`config.mk`:
```
export PLATFORM = asap7
export DESIGN_NAME = wide_bus_assembler
export DESIGN_NICKNAME = d
export VERILOG_FILES = /design/src/rtl/wide_bus_assembler.sv
export SDC_FILE = /design/constraint.sdc
export NUM_CORES = 2
export LEC_CHECK = 0
export BUFFER_PORTS_ARGS = -buffer_cell BUFx4_ASAP7_75t_R
export CORE_MARGIN = 1
export CORE_UTILIZATION = 30
export CORNER = TC
export CTS_CLUSTER_SIZE = 25
export DETAILED_ROUTE_END_ITERATION = 7
export REMOVE_ABC_BUFFERS = 1
export SLEW_MARGIN = 10
export SYNTH_ARGS = -nofsm -noshare
export SYNTH_HDL_FRONTEND = slang
export SYNTH_SLANG_ARGS = --single-unit
```
`constraint.sdc`:
```
# times in ps, capacitances in fF
create_clock -name main_clk_100mhz -period 380 [get_ports main_clk_100mhz]
set_clock_uncertainty 5 [all_clocks]
set_input_delay 19 -clock main_clk_100mhz [delete_from_list [all_inputs] [get_ports main_clk_100mhz]]
set_output_delay 19 -clock main_clk_100mhz [all_outputs]
set_load 3 [all_outputs]
```
`src/rtl/wide_bus_assembler.sv`:
```
// Collects IN_W-bit valid/ready beats into an OUT_W-bit frame and holds it on a valid/ready output.
// Optional WIDE_ASM_OVERLAP_EN: keep filling the accumulator while the previous frame is held.
module wide_bus_assembler #(
    parameter  int IN_W  = 32,
    parameter  int OUT_W = 1024,
    parameter  int CNT_W = 16,
    localparam int BEATS = OUT_W / IN_W,
    localparam int IDX_W = (BEATS > 1) ? $clog2(BEATS) : 1
) (
    input  logic             main_clk_100mhz,
    input  logic             reset_n,
    input  logic [IN_W-1:0]  s_data,
    input  logic             s_valid,
    input  logic             s_last,
    output logic             s_ready,
    output logic [OUT_W-1:0] m_data,
    output logic             m_valid,
    input  logic             m_ready,
    output logic [IDX_W-1:0] beat_idx,
    output logic             frame_err,
    output logic [CNT_W-1:0] frame_count
);

    typedef enum logic [0:0] {
        FILL = 1'b0,
        HOLD = 1'b1
    } state_t;

    state_t             state;
    state_t             next_state;
    logic [OUT_W-1:0]   acc;
    logic [OUT_W-1:0]   assembled;
    logic               accept;
    logic               last_slot;
    logic               completing_beat;
    logic               complete;
    logic               handshake;

    always_comb begin
        m_valid         = (state == HOLD);
        last_slot       = (beat_idx == IDX_W'(BEATS - 1));
        completing_beat = last_slot || s_last;
`ifdef WIDE_ASM_OVERLAP_EN
        // Only the beat that would overwrite a still-held frame has to wait.
        s_ready         = !(m_valid && !m_ready && completing_beat);
`else
        s_ready         = !m_valid;
`endif
        accept          = s_valid && s_ready;
        complete        = accept && completing_beat;
        handshake       = m_valid && m_ready;
        // Upper slots of acc are always zero, so short frames arrive zero-padded.
        assembled       = acc;
        assembled[int'(beat_idx) * IN_W +: IN_W] = s_data;
    end

    always_comb begin
        next_state = state;
        case (state)
            FILL:    if (complete) next_state = HOLD;
            HOLD:    if (handshake && !complete) next_state = FILL;
            default: next_state = FILL;
        endcase
    end

    always_ff @(posedge main_clk_100mhz or negedge reset_n) begin
        if (!reset_n) begin
            state <= FILL;
        end else begin
            state <= next_state;
        end
    end

    always_ff @(posedge main_clk_100mhz or negedge reset_n) begin
        if (!reset_n) begin
            acc         <= '0;
            m_data      <= '0;
            beat_idx    <= '0;
            frame_err   <= 1'b0;
            frame_count <= '0;
        end else begin
            if (accept) begin
                if (completing_beat) begin
                    acc      <= '0;
                    beat_idx <= '0;
                    m_data   <= assembled;
                end else begin
                    acc      <= assembled;
                    beat_idx <= beat_idx + IDX_W'(1);
                end
            end
            frame_err <= complete && !last_slot;
            if (handshake) begin
                frame_count <= frame_count + CNT_W'(1);
            end
        end
    end

endmodule

```
`asap7_excerpts/config.mk`:
```
# Excerpt of asap7/config.mk
# The design's config.mk overrides what is set with ?=.
export DONT_USE_CELLS          = *x1p*_ASAP7* *xp*_ASAP7*
export DONT_USE_CELLS          += SDF* ICG*
export PLACE_DENSITY ?= 0.60
export MIN_ROUTING_LAYER       ?= M2
export MIN_CLK_ROUTING_LAYER   ?= M4
export MAX_ROUTING_LAYER       ?= M7
```
`asap7_excerpts/tech.lef`:
```
# Excerpt of asap7/lef/asap7_tech_1x_201209.lef
LAYER M2
  TYPE ROUTING ;
  DIRECTION HORIZONTAL ;
  WIDTH 0.018 ;
  PITCH 0.045 0.036 ;
END M2
LAYER M3
  TYPE ROUTING ;
  DIRECTION VERTICAL ;
  PITCH 0.036 ;
  WIDTH 0.018 ;
END M3
LAYER M4
  TYPE ROUTING ;
  DIRECTION HORIZONTAL ;
  PITCH 0.048 ;
  WIDTH 0.024 ;
END M4
LAYER M5
  TYPE ROUTING ;
  DIRECTION VERTICAL ;
  PITCH 0.048 ;
  WIDTH 0.024 ;
END M5
LAYER M6
  TYPE ROUTING ;
  DIRECTION HORIZONTAL ;
  PITCH 0.064 ;
  WIDTH 0.032 ;
END M6
LAYER M7
  TYPE ROUTING ;
  DIRECTION VERTICAL ;
  PITCH 0.064 ;
  WIDTH 0.032 ;
  TYPE ROUTING ;
  DIRECTION VERTICAL ;
END M7
# Excerpt of asap7/lef/asap7sc7p5t_28_R_1x_220121a.lef
SITE asap7sc7p5t
  CLASS CORE ;
  SIZE 0.054 BY 0.270 ;
END asap7sc7p5t
```
`asap7_excerpts/setRC.tcl`:
```
# Excerpt of asap7/setRC.tcl
# kohm/um and fF/um, for estimates until the routed wires are extracted.
set_layer_rc -layer M2 -resistance 4.62311E-02 -capacitance 1.84542E-01
set_layer_rc -layer M3 -resistance 3.63251E-02 -capacitance 1.53955E-01
set_layer_rc -layer M4 -resistance 2.03083E-02 -capacitance 1.89434E-01
set_layer_rc -layer M5 -resistance 1.93005E-02 -capacitance 1.71593E-01
set_layer_rc -layer M6 -resistance 1.18619E-02 -capacitance 1.76146E-01
set_layer_rc -layer M7 -resistance 1.25311E-02 -capacitance 1.47030E-01
set_wire_rc -signal -resistance 3.23151E-02 -capacitance 1.73323E-01
set_wire_rc -clock -resistance 5.13971E-02 -capacitance 1.44549E-01
```
`asap7_excerpts/cells.lib`:
```
/* An excerpt, not the whole library; the values are those that the flow read. Cells: for some kinds
   of gate, the type with the most instances after synthesis. Some cells of the worst setup path
   after synthesis are included. Some of that path's arcs have their delay table, in full. Further
   tables are examples, with their first few index points only. Units and nominal conditions, the
   same in each file, are given once. Other cells, attributes and tables are omitted. */
/* asap7/lib/NLDM/asap7sc7p5t_INVBUF_RVT_TT_nldm_220122.lib.gz */
library (asap7sc7p5t_INVBUF_RVT_TT_nldm_211120) {
  delay_model : table_lookup;
  capacitive_load_unit (1,ff);
  leakage_power_unit : "1pW";
  time_unit : "1ps";
  voltage_unit : "1V";
  nom_temperature : 25;
  nom_voltage : 0.7;
  operating_conditions (PVT_0P7V_25C) {
    process : 1;
    temperature : 25;
    voltage : 0.7;
  }
  lu_table_template (delay_template_7x7_x1) {
    variable_1 : input_net_transition;
    variable_2 : total_output_net_capacitance;
  }
  power_lut_template (power_template_7x7_x1) {
    variable_1 : input_transition_time;
    variable_2 : total_output_net_capacitance;
  }
  cell (BUFx2_ASAP7_75t_R) {
    area : 0.0729;
    leakage_power () {
      value : 136.426;
    }
    pin (Y) {
      direction : output;
      function : "A";
      timing () {
        related_pin : "A";
        timing_sense : positive_unate;
        timing_type : combinational;
        cell_rise (delay_template_7x7_x1) {
          index_1 ("5, 10, 20, 40, 80, 160, 320");
          index_2 ("1.44, 2.88, 5.76, 11.52, 23.04, 46.08, 92.16");
          values ( \
            "17.1391, 20.4947, 26.5415, 38.1179, 60.9729, 106.576, 197.685", \
            "18.9382, 22.2233, 28.3809, 39.8884, 62.7182, 108.327, 199.436", \
            "22.2077, 25.515, 31.5351, 43.0399, 65.9169, 111.526, 202.637", \
            "27.6291, 31.04, 37.1229, 48.6769, 71.4952, 117.088, 208.215", \
            "34.9755, 38.488, 44.615, 56.2311, 79.1033, 124.755, 215.846", \
            "44.65, 48.4698, 54.6971, 66.3408, 89.2373, 135.164, 226.117", \
            "56.8816, 61.3067, 67.9985, 79.7046, 102.412, 148.057, 239.265" \
          );
        }
      }
    }
    pin (A) {
      direction : input;
      capacitance : 0.534279;
    }
  }
  cell (INVx1_ASAP7_75t_R) {
    area : 0.04374;
    leakage_power () {
      value : 51.1588;
    }
    pin (Y) {
      direction : output;
      function : "!A";
      internal_power () {
        related_pin : "A";
        rise_power (power_template_7x7_x1) {
          index_1 ("5, 10");
          index_2 ("0.72, 1.44");
          values ( \
            "0.121576, 0.124757", \
            "0.116237, 0.119238" \
          );
        }
      }
    }
    pin (A) {
      direction : input;
      capacitance : 0.619928;
    }
  }
}
/* asap7/lib/NLDM/asap7sc7p5t_SEQ_RVT_TT_nldm_220123.lib */
library (asap7sc7p5t_SEQ_RVT_TT_nldm_220123) {
  power_lut_template (passive_power_template_7x1) {
    variable_1 : input_transition_time;
  }
  cell (DFFASRHQNx1_ASAP7_75t_R) {
    area : 0.37908;
    leakage_power () {
      value : 288.555;
    }
    pin (QN) {
      direction : output;
      function : "IQN";
    }
    pin (CLK) {
      direction : input;
      capacitance : 0.462899;
      internal_power () {
        when : "(!D * !RESETN * !SETN * !QN)";
        rise_power (passive_power_template_7x1) {
          index_1 ("5, 10");
          values ( \
            "0.267014, 0.264108" \
          );
        }
      }
    }
    pin (D) {
      direction : input;
      capacitance : 0.561679;
    }
    pin (RESETN) {
      direction : input;
      capacitance : 0.73979;
    }
    pin (SETN) {
      direction : input;
      capacitance : 1.07945;
    }
    ff (IQN,IQNN) {
      clear : "!SETN";
      clocked_on : "CLK";
      next_state : "!D";
      preset : "!RESETN";
    }
  }
}
/* asap7/lib/NLDM/asap7sc7p5t_SIMPLE_RVT_TT_nldm_211120.lib.gz */
library (asap7sc7p5t_SIMPLE_RVT_TT_nldm_211120) {
  lu_table_template (delay_template_7x7_x1) {
    variable_1 : input_net_transition;
    variable_2 : total_output_net_capacitance;
  }
  cell (AND5x1_ASAP7_75t_R) {
    area : 0.11664;
    pin (Y) {
      direction : output;
      function : "(A * B * C * D * E)";
      timing () {
        related_pin : "A";
        timing_sense : positive_unate;
        timing_type : combinational;
        cell_rise (delay_template_7x7_x1) {
          index_1 ("5, 10, 20, 40, 80, 160, 320");
          index_2 ("5.76, 11.52, 23.04, 46.08, 92.16, 184.32, 368.64");
          values ( \
            "55.064, 78.5962, 124.265, 215.107, 396.683, 759.618, 1485.59", \
            "56.1739, 79.6921, 125.401, 216.312, 397.837, 760.778, 1486.71", \
            "58.4816, 82.0331, 127.709, 218.578, 400.151, 763.089, 1489.03", \
            "63.8205, 87.3879, 133.071, 223.952, 405.53, 768.47, 1494.41", \
            "71.99, 95.6801, 141.429, 232.316, 413.896, 776.831, 1502.78", \
            "82.4353, 106.597, 152.66, 243.666, 425.303, 788.26, 1514.18", \
            "97.5124, 121.247, 167.175, 258.819, 440.712, 803.803, 1529.68" \
          );
        }
      }
    }
    pin (A) {
      direction : input;
      capacitance : 0.515454;
    }
    pin (B) {
      direction : input;
      capacitance : 0.467662;
    }
    pin (C) {
      direction : input;
      capacitance : 0.466734;
    }
    pin (D) {
      direction : input;
      capacitance : 0.468173;
    }
    pin (E) {
      direction : input;
      capacitance : 0.505024;
    }
  }
}
```
# --- Word level (Yosys, flattened, before mapping) ---
# Index checks and enable logic that the tools add are counted.
classes:
  shifts: 2
  eq_ne: 1
  n_mux: 6
  reduce_logical: 10
  n_addsub: 3
  n_bitwise: 1
ops:
  columns: ["cell", "count"]
  rows:
  - ["1024-bit bitwise mux", 1]
  - ["1024-bit 2-to-1 mux", 1]
  - ["32-bit by 33-bit variable shift with 1024-bit output (first input constant)", 1]
  - ["32-bit by 33-bit variable part select with 1024-bit output", 1]
  - ["10-bit negator with 33-bit output", 1]
  - ["16-bit by 1-bit adder with 16-bit output (second input constant)", 1]
  - ["5-bit by 1-bit adder with 5-bit output (second input constant)", 1]
  - ["5-bit equality test (second input constant)", 1]
  - ["1-bit logical AND", 5]
  - ["5-bit 2-to-1 mux", 1]
  - ["1-bit zero test", 3]
  - ["1-bit 2-to-1 mux", 2]
  - ["1-bit case mux with 2 select lines", 1]
  - ["2-bit AND reduction", 1]
  - ["1-bit logical OR", 1]
  - ["1-bit inverter", 1]
totals:
  in_bits: 37
  ff_bits: 2071
  output_inout_bits: 1048

# --- Logic depth before layout (Yosys ltp) ---
depth:
  ltp_word: 7
  mapped_depth: 9
  ltp_nobuf: 4

# --- Worst setup path before layout ---
# OpenSTA, ideal clock, no wires.
synth_path:
  path_type: "reg-to-reg"
  startpoint: "reg beat_idx[4]"
  endpoint: "reg m_data[664]"
  setup_slack_ps: 55.3
  stages_incl_launch_ff: 8
  t_arrival_ps: 300.6
  synth_period_minus_slack_ps: 324.7
  setup_time_ps: 19.0
  cell_sequence: "DFFASRHQNx1 BUFx3 INVx1 AND5x1 BUFx2 BUFx2 AND2x2 OA31x2"
synth_between:
  elab_chain_len: 3
  elab_cells_between_ends: 7
  classes_between: "1 x add/sub; 1 x eq/ne; 2 x shift; 1 x mux; 2 x reduce/logical"
synth_rtl:
  columns: ["item", "line_no", "rtl"]
  rows:
  - ["from (decl)", "19", "output logic [IDX_W-1:0] beat_idx,"]
  - ["from (signal assigned)", "89", "beat_idx <= beat_idx + IDX_W'(1);"]
  - ["10-bit negator with 33-bit output or 5-bit equality test (tied branches)", "54, 41", null]
  - ["32-bit by 33-bit variable part select with 1024-bit output, or another cell as far along", "54", "assembled[int'(beat_idx) * IN_W +: IN_W] = s_data;"]
  - ["1024-bit bitwise mux or 2-bit AND reduction (tied branches)", null, null]
  - ["to (signal assigned)", "86", "m_data <= assembled;"]
  - ["to (decl)", "16", "output logic [OUT_W-1:0] m_data,"]
# Several ways; a longest one is shown, not always the timed one.
# A chain may end at the register's enable or synchronous reset.

# --- Worst setup path in the final report ---
layout_path:
  startpoint: "reg beat_idx[4]"
  endpoint: "reg m_data[889]"
# The elaborated chain is that of the path after synthesis.

# --- The excerpt's cells in the synthesized netlist ---
synth_cell_usage:
  columns: ["cell_type", "count", "area_um2"]
  rows:
  - ["DFFASRHQNx1", 2071, 785.075]
  - ["INVx1", 1524, 66.660]
  - ["BUFx2", 800, 58.320]
  - ["AND5x1", 10, 1.166]
  - ["types not in the excerpt (29)", 4737, 554.856]
  - ["total", 9142, 1466.077]

# --- Slew, load and delay along the worst setup path after synthesis ---
# OpenSTA, ideal clock, no wires.
synth_launch:
  path_type: "reg-to-reg"
  launch_clock_arrival_ps: 0.0
synth_path_arcs:
  columns: ["cell_type", "arc", "edges", "in_slew_ps", "fanout", "load_fF", "arc_delay_ps", "out_arrival_ps"]
  rows:
  - ["DFFASRHQNx1", "CLK to QN", "rise to fall", 0.0, 6, 4.12, 71.3, 71.3]
  - ["BUFx3", "A to Y", "fall to fall", 46.1, 10, 5.86, 35.9, 107.2]
  - ["INVx1", "A to Y", "fall to rise", 18.7, 9, 5.08, 29.3, 136.5]
  - ["AND5x1", "A to Y", "rise to rise", 47.3, 2, 1.49, 47.8, 184.3]
  - ["BUFx2", "A to Y", "rise to rise", 23.6, 10, 5.31, 31.6, 215.9]
  - ["BUFx2", "A to Y", "rise to rise", 27.1, 10, 6.24, 34.5, 250.4]
  - ["AND2x2", "B to Y", "rise to rise", 31.2, 1, 1.06, 26.0, 276.4]
  - ["OA31x2", "A3 to Y", "rise to rise", 10.8, 1, 0.56, 24.3, 300.6]
synth_path_end:
  t_arrival_ps: 300.6
  t_required_ps: 356.0
  setup_slack_ps: 55.3

==> metrics.cfg <==
[global_routing]
grt_pass1_vias = 93132
grt_max_degree = 115
overflow = 0
grt_pass1_wl_um = 77200
grt_use_total = 0.129

[detailed_routing]
via_count = 117678
first_iter_violations = 3788
routed_wl_um = 59000
ant_nets = 0
viasPerCell = 8.90
drc = 0
dr.pass1.iters = 6
wire_per_inst_um = 4.46

[yosys]
yosysWarnings = 1
synth_comb_area_leader = compound AO/OA/AOI/OAI gates
synth.distinct_cells = 33
synth_compound_area_frac = 0.264
avgSynthCellArea_um2 = 0.160
synth-seq-cells = 2071
synth_area_um2 = 1470
ys_seq_area_frac = 0.535
yosys.area_share.xor_xnor = 0.00131
synthArstFlopShare = 1.00
synth_ff_type = DFFASRHQNx1
synth_fa_ha_area_frac = 0
synth_cells = 9142
synthSimpleGateAreaFrac = 0.0930

[placed_design]
dpl_worst_slack_ps = -8.43
port-buffer-count = 1084
placedCellCount = 12700
dp.final_hpwl_um = 39900
place_congestion = 0.600

[clocking]
root_buffer = BUFx16f
clk_pin_slew_ps = 18
clk_path_buf_depth = 4
clk_latency_ps = 138
htreeDepth = 3
cts_tree = done
cts_sinks = 2071
numCtsBuffers = 119

[pwr]
pwr-share-clk = 0.315
powerDensity_nw_per_um2 = 10900
ir_worst_vdd_uv = 5700
swShare = 0.375
p_comb_frac = 0.341
sequentialPowerShare = 0.344
power.total_mw = 19.4
p_leak_nw = 1270
p_int_mw = 12.1
p_switching_mw = 7.27

[status]
violations = slew limit, setup timing
status = finished with violations

[min_path]
min-delay-start = s_data[25]
min_to = m_data[57]$_DFFE_PN0P_
hold_class = in -> reg
hold_depth = 7

[timing]
maxSlewHeadroom = -0.0394
rsz0062_at_grt = true
slew_viol_final = 24
fmax_ghz = 2.45
hold_viol_final = 0
fin_crit_ps = 408
post-route-period-util = 1.07
setup_slack_ps = -27.7
worst_pin_slew_ps = 333
hold_slack_ps = 27.6
finalSetupViolCount = 493
finalSetupTns_ps = -3065

[floorplan]
die_x_um = 71.9
core_area_um2 = 4870
die_h_um = 71.9
initial_utilization = 0.301
dieArea_um2 = 5170
rows = 258
num_io_pins = 1085

[worst_setup_path]
worstReg2RegStart = beat_idx[4]$_DFFE_PN0P_
crit_type = reg -> reg
rr_worst_depth = 9
critPathRequiredTime_ps = 501
critPathMaxFanout = 36
cp-end-kind = flip-flop
r2r_end = m_data[889]$_DFFE_PN0P_
start_kind = flip-flop
arrival_ps = 528
rrSetupSlack_ps = -28

[cells_and_area]
areaGrowthSynthToFinish_pct = 21.7
drive_gt1_frac = 0.282
final_cells = 13226
mostFrequentLayoutCells = 2071 x DFFASRHQNx1, 2071 x TIEHIx1, 1496 x INVx1, 1085 x BUFx4, 613 x AOI21x1
fin_nets = 12391
antenna_cells = 0

[job]
maxCapViolCount = 0

area by class of cell:
class / count / area (µm²)
tie cells: 2071 / 90.6
multi-input cells: 4538 / 528
fillers: 22279 / 3080
well taps: 776 / 22.6
clock inverters: 32 / 4.88
flip-flops and latches: 2071 / 785
inverters: 1524 / 67.5
clock buffers: 185 / 61.4
repair buffers: 2029 / 224
worst max-delay path, stage by stage (launching register included):
cell and delay, ps:
DFFASRHQNx1 62, BUFx3 24, BUFx3 23, BUFx6f 27
OR4x1 54, NOR2x1 16, BUFx6f 25, BUFx10 43
OA21x2 42, AOI22x1 13
registers in the layout, indices dropped and copies added, names as in the netlist:
signal / cells
acc: 1024
m_data: 1024
frame_count: 16
beat_idx: 5
frame_err: 1
m_valid: 1
synthesized netlist by cell type, drive strengths merged (162+ instances only):
| cell type | n | area [µm²] |
|---|---|---|
| OA21 | 339 | 34.6 |
| OR5 | 266 | 31.0 |
| AO32 | 411 | 47.9 |
| AOI22 | 278 | 40.5 |
| NAND2 | 500 | 43.9 |
| NOR2 | 162 | 14.2 |
| OR4 | 200 | 20.4 |
| INV | 1524 | 66.7 |
| DFFASRHQN | 2071 | 785 |
| AOI21 | 613 | 71.5 |
| BUF | 1009 | 89.2 |
| OAI22 | 549 | 80.0 |
| OA211 | 610 | 71.2 |
repair_timing:
item	4_1_cts	5_1_grt
setup endpoints to repair	229	1679
setup buffers	22	58
cloned	12	28
resized for setup	117	203
pin swaps	16	77
endpoints found under the hold margin	3198	0
hold buffers	188	0
worst max path at each step:
stage                                       start                       to
after floorplan           beat_idx[1]$_DFFE_PN0P_  m_data[127]$_DFFE_PN0P_
final                     beat_idx[4]$_DFFE_PN0P_  m_data[889]$_DFFE_PN0P_
after CTS                 beat_idx[4]$_DFFE_PN0P_              beat_idx[4]
after global placement    beat_idx[3]$_DFFE_PN0P_     acc[476]$_DFFE_PN0P_
after detailed placement  beat_idx[3]$_DFFE_PN0P_     acc[476]$_DFFE_PN0P_
after global routing      beat_idx[4]$_DFFE_PN0P_  m_data[878]$_DFFE_PN0P_
power groups by stage:
stage                     sequential [mW]  combinational (mW)  clock, mW
final                                6.67                6.60       6.10
after floorplan                      6.22                3.76          0
after detailed placement             6.77                6.23          0
after global routing                 6.71                6.82       6.30
after global placement               6.77                6.22          0
after CTS                            6.66                6.40       6.10
routing by layer:
| metal | vias to the layer above | wire length (µm) | GRT usage |
|---|---|---|---|
| M1 | 36254 | - | - |
| M2 | 68153 | 19500 | 0.291 |
| M3 | 11953 | 27600 | 0.250 |
| M4 | 1292 | 9880 | 0.0677 |
| M5 | 24 | 2030 | 0.0264 |
| M6 | 2 | 11 | 0 |
| M7 | - | 23 | 0 |
cells by family (layout without fill, tap and decap cells):
family          Yosys count  in the layout
buf+inv                2533           3770
xor+xnor                 12             12
other cells               1           2071
flops                  2071           2071
simple gates           1418           1418
compound gates         3107           3108
metrics by stage:
| stage | utilization | cell area (µm²) |
|---|---|---|
| 3_3_place_gp | 0.344 | 1670 |
| 2_1_floorplan | - | 1470 |
| 6_report | 0.367 | 1780 |
| 4_1_cts | 0.362 | 1760 |
| 3_5_place_dp | 0.344 | 1670 |
| 5_1_grt | 0.367 | 1780 |
No activity file was read; power rests on OpenSTA's default activity.
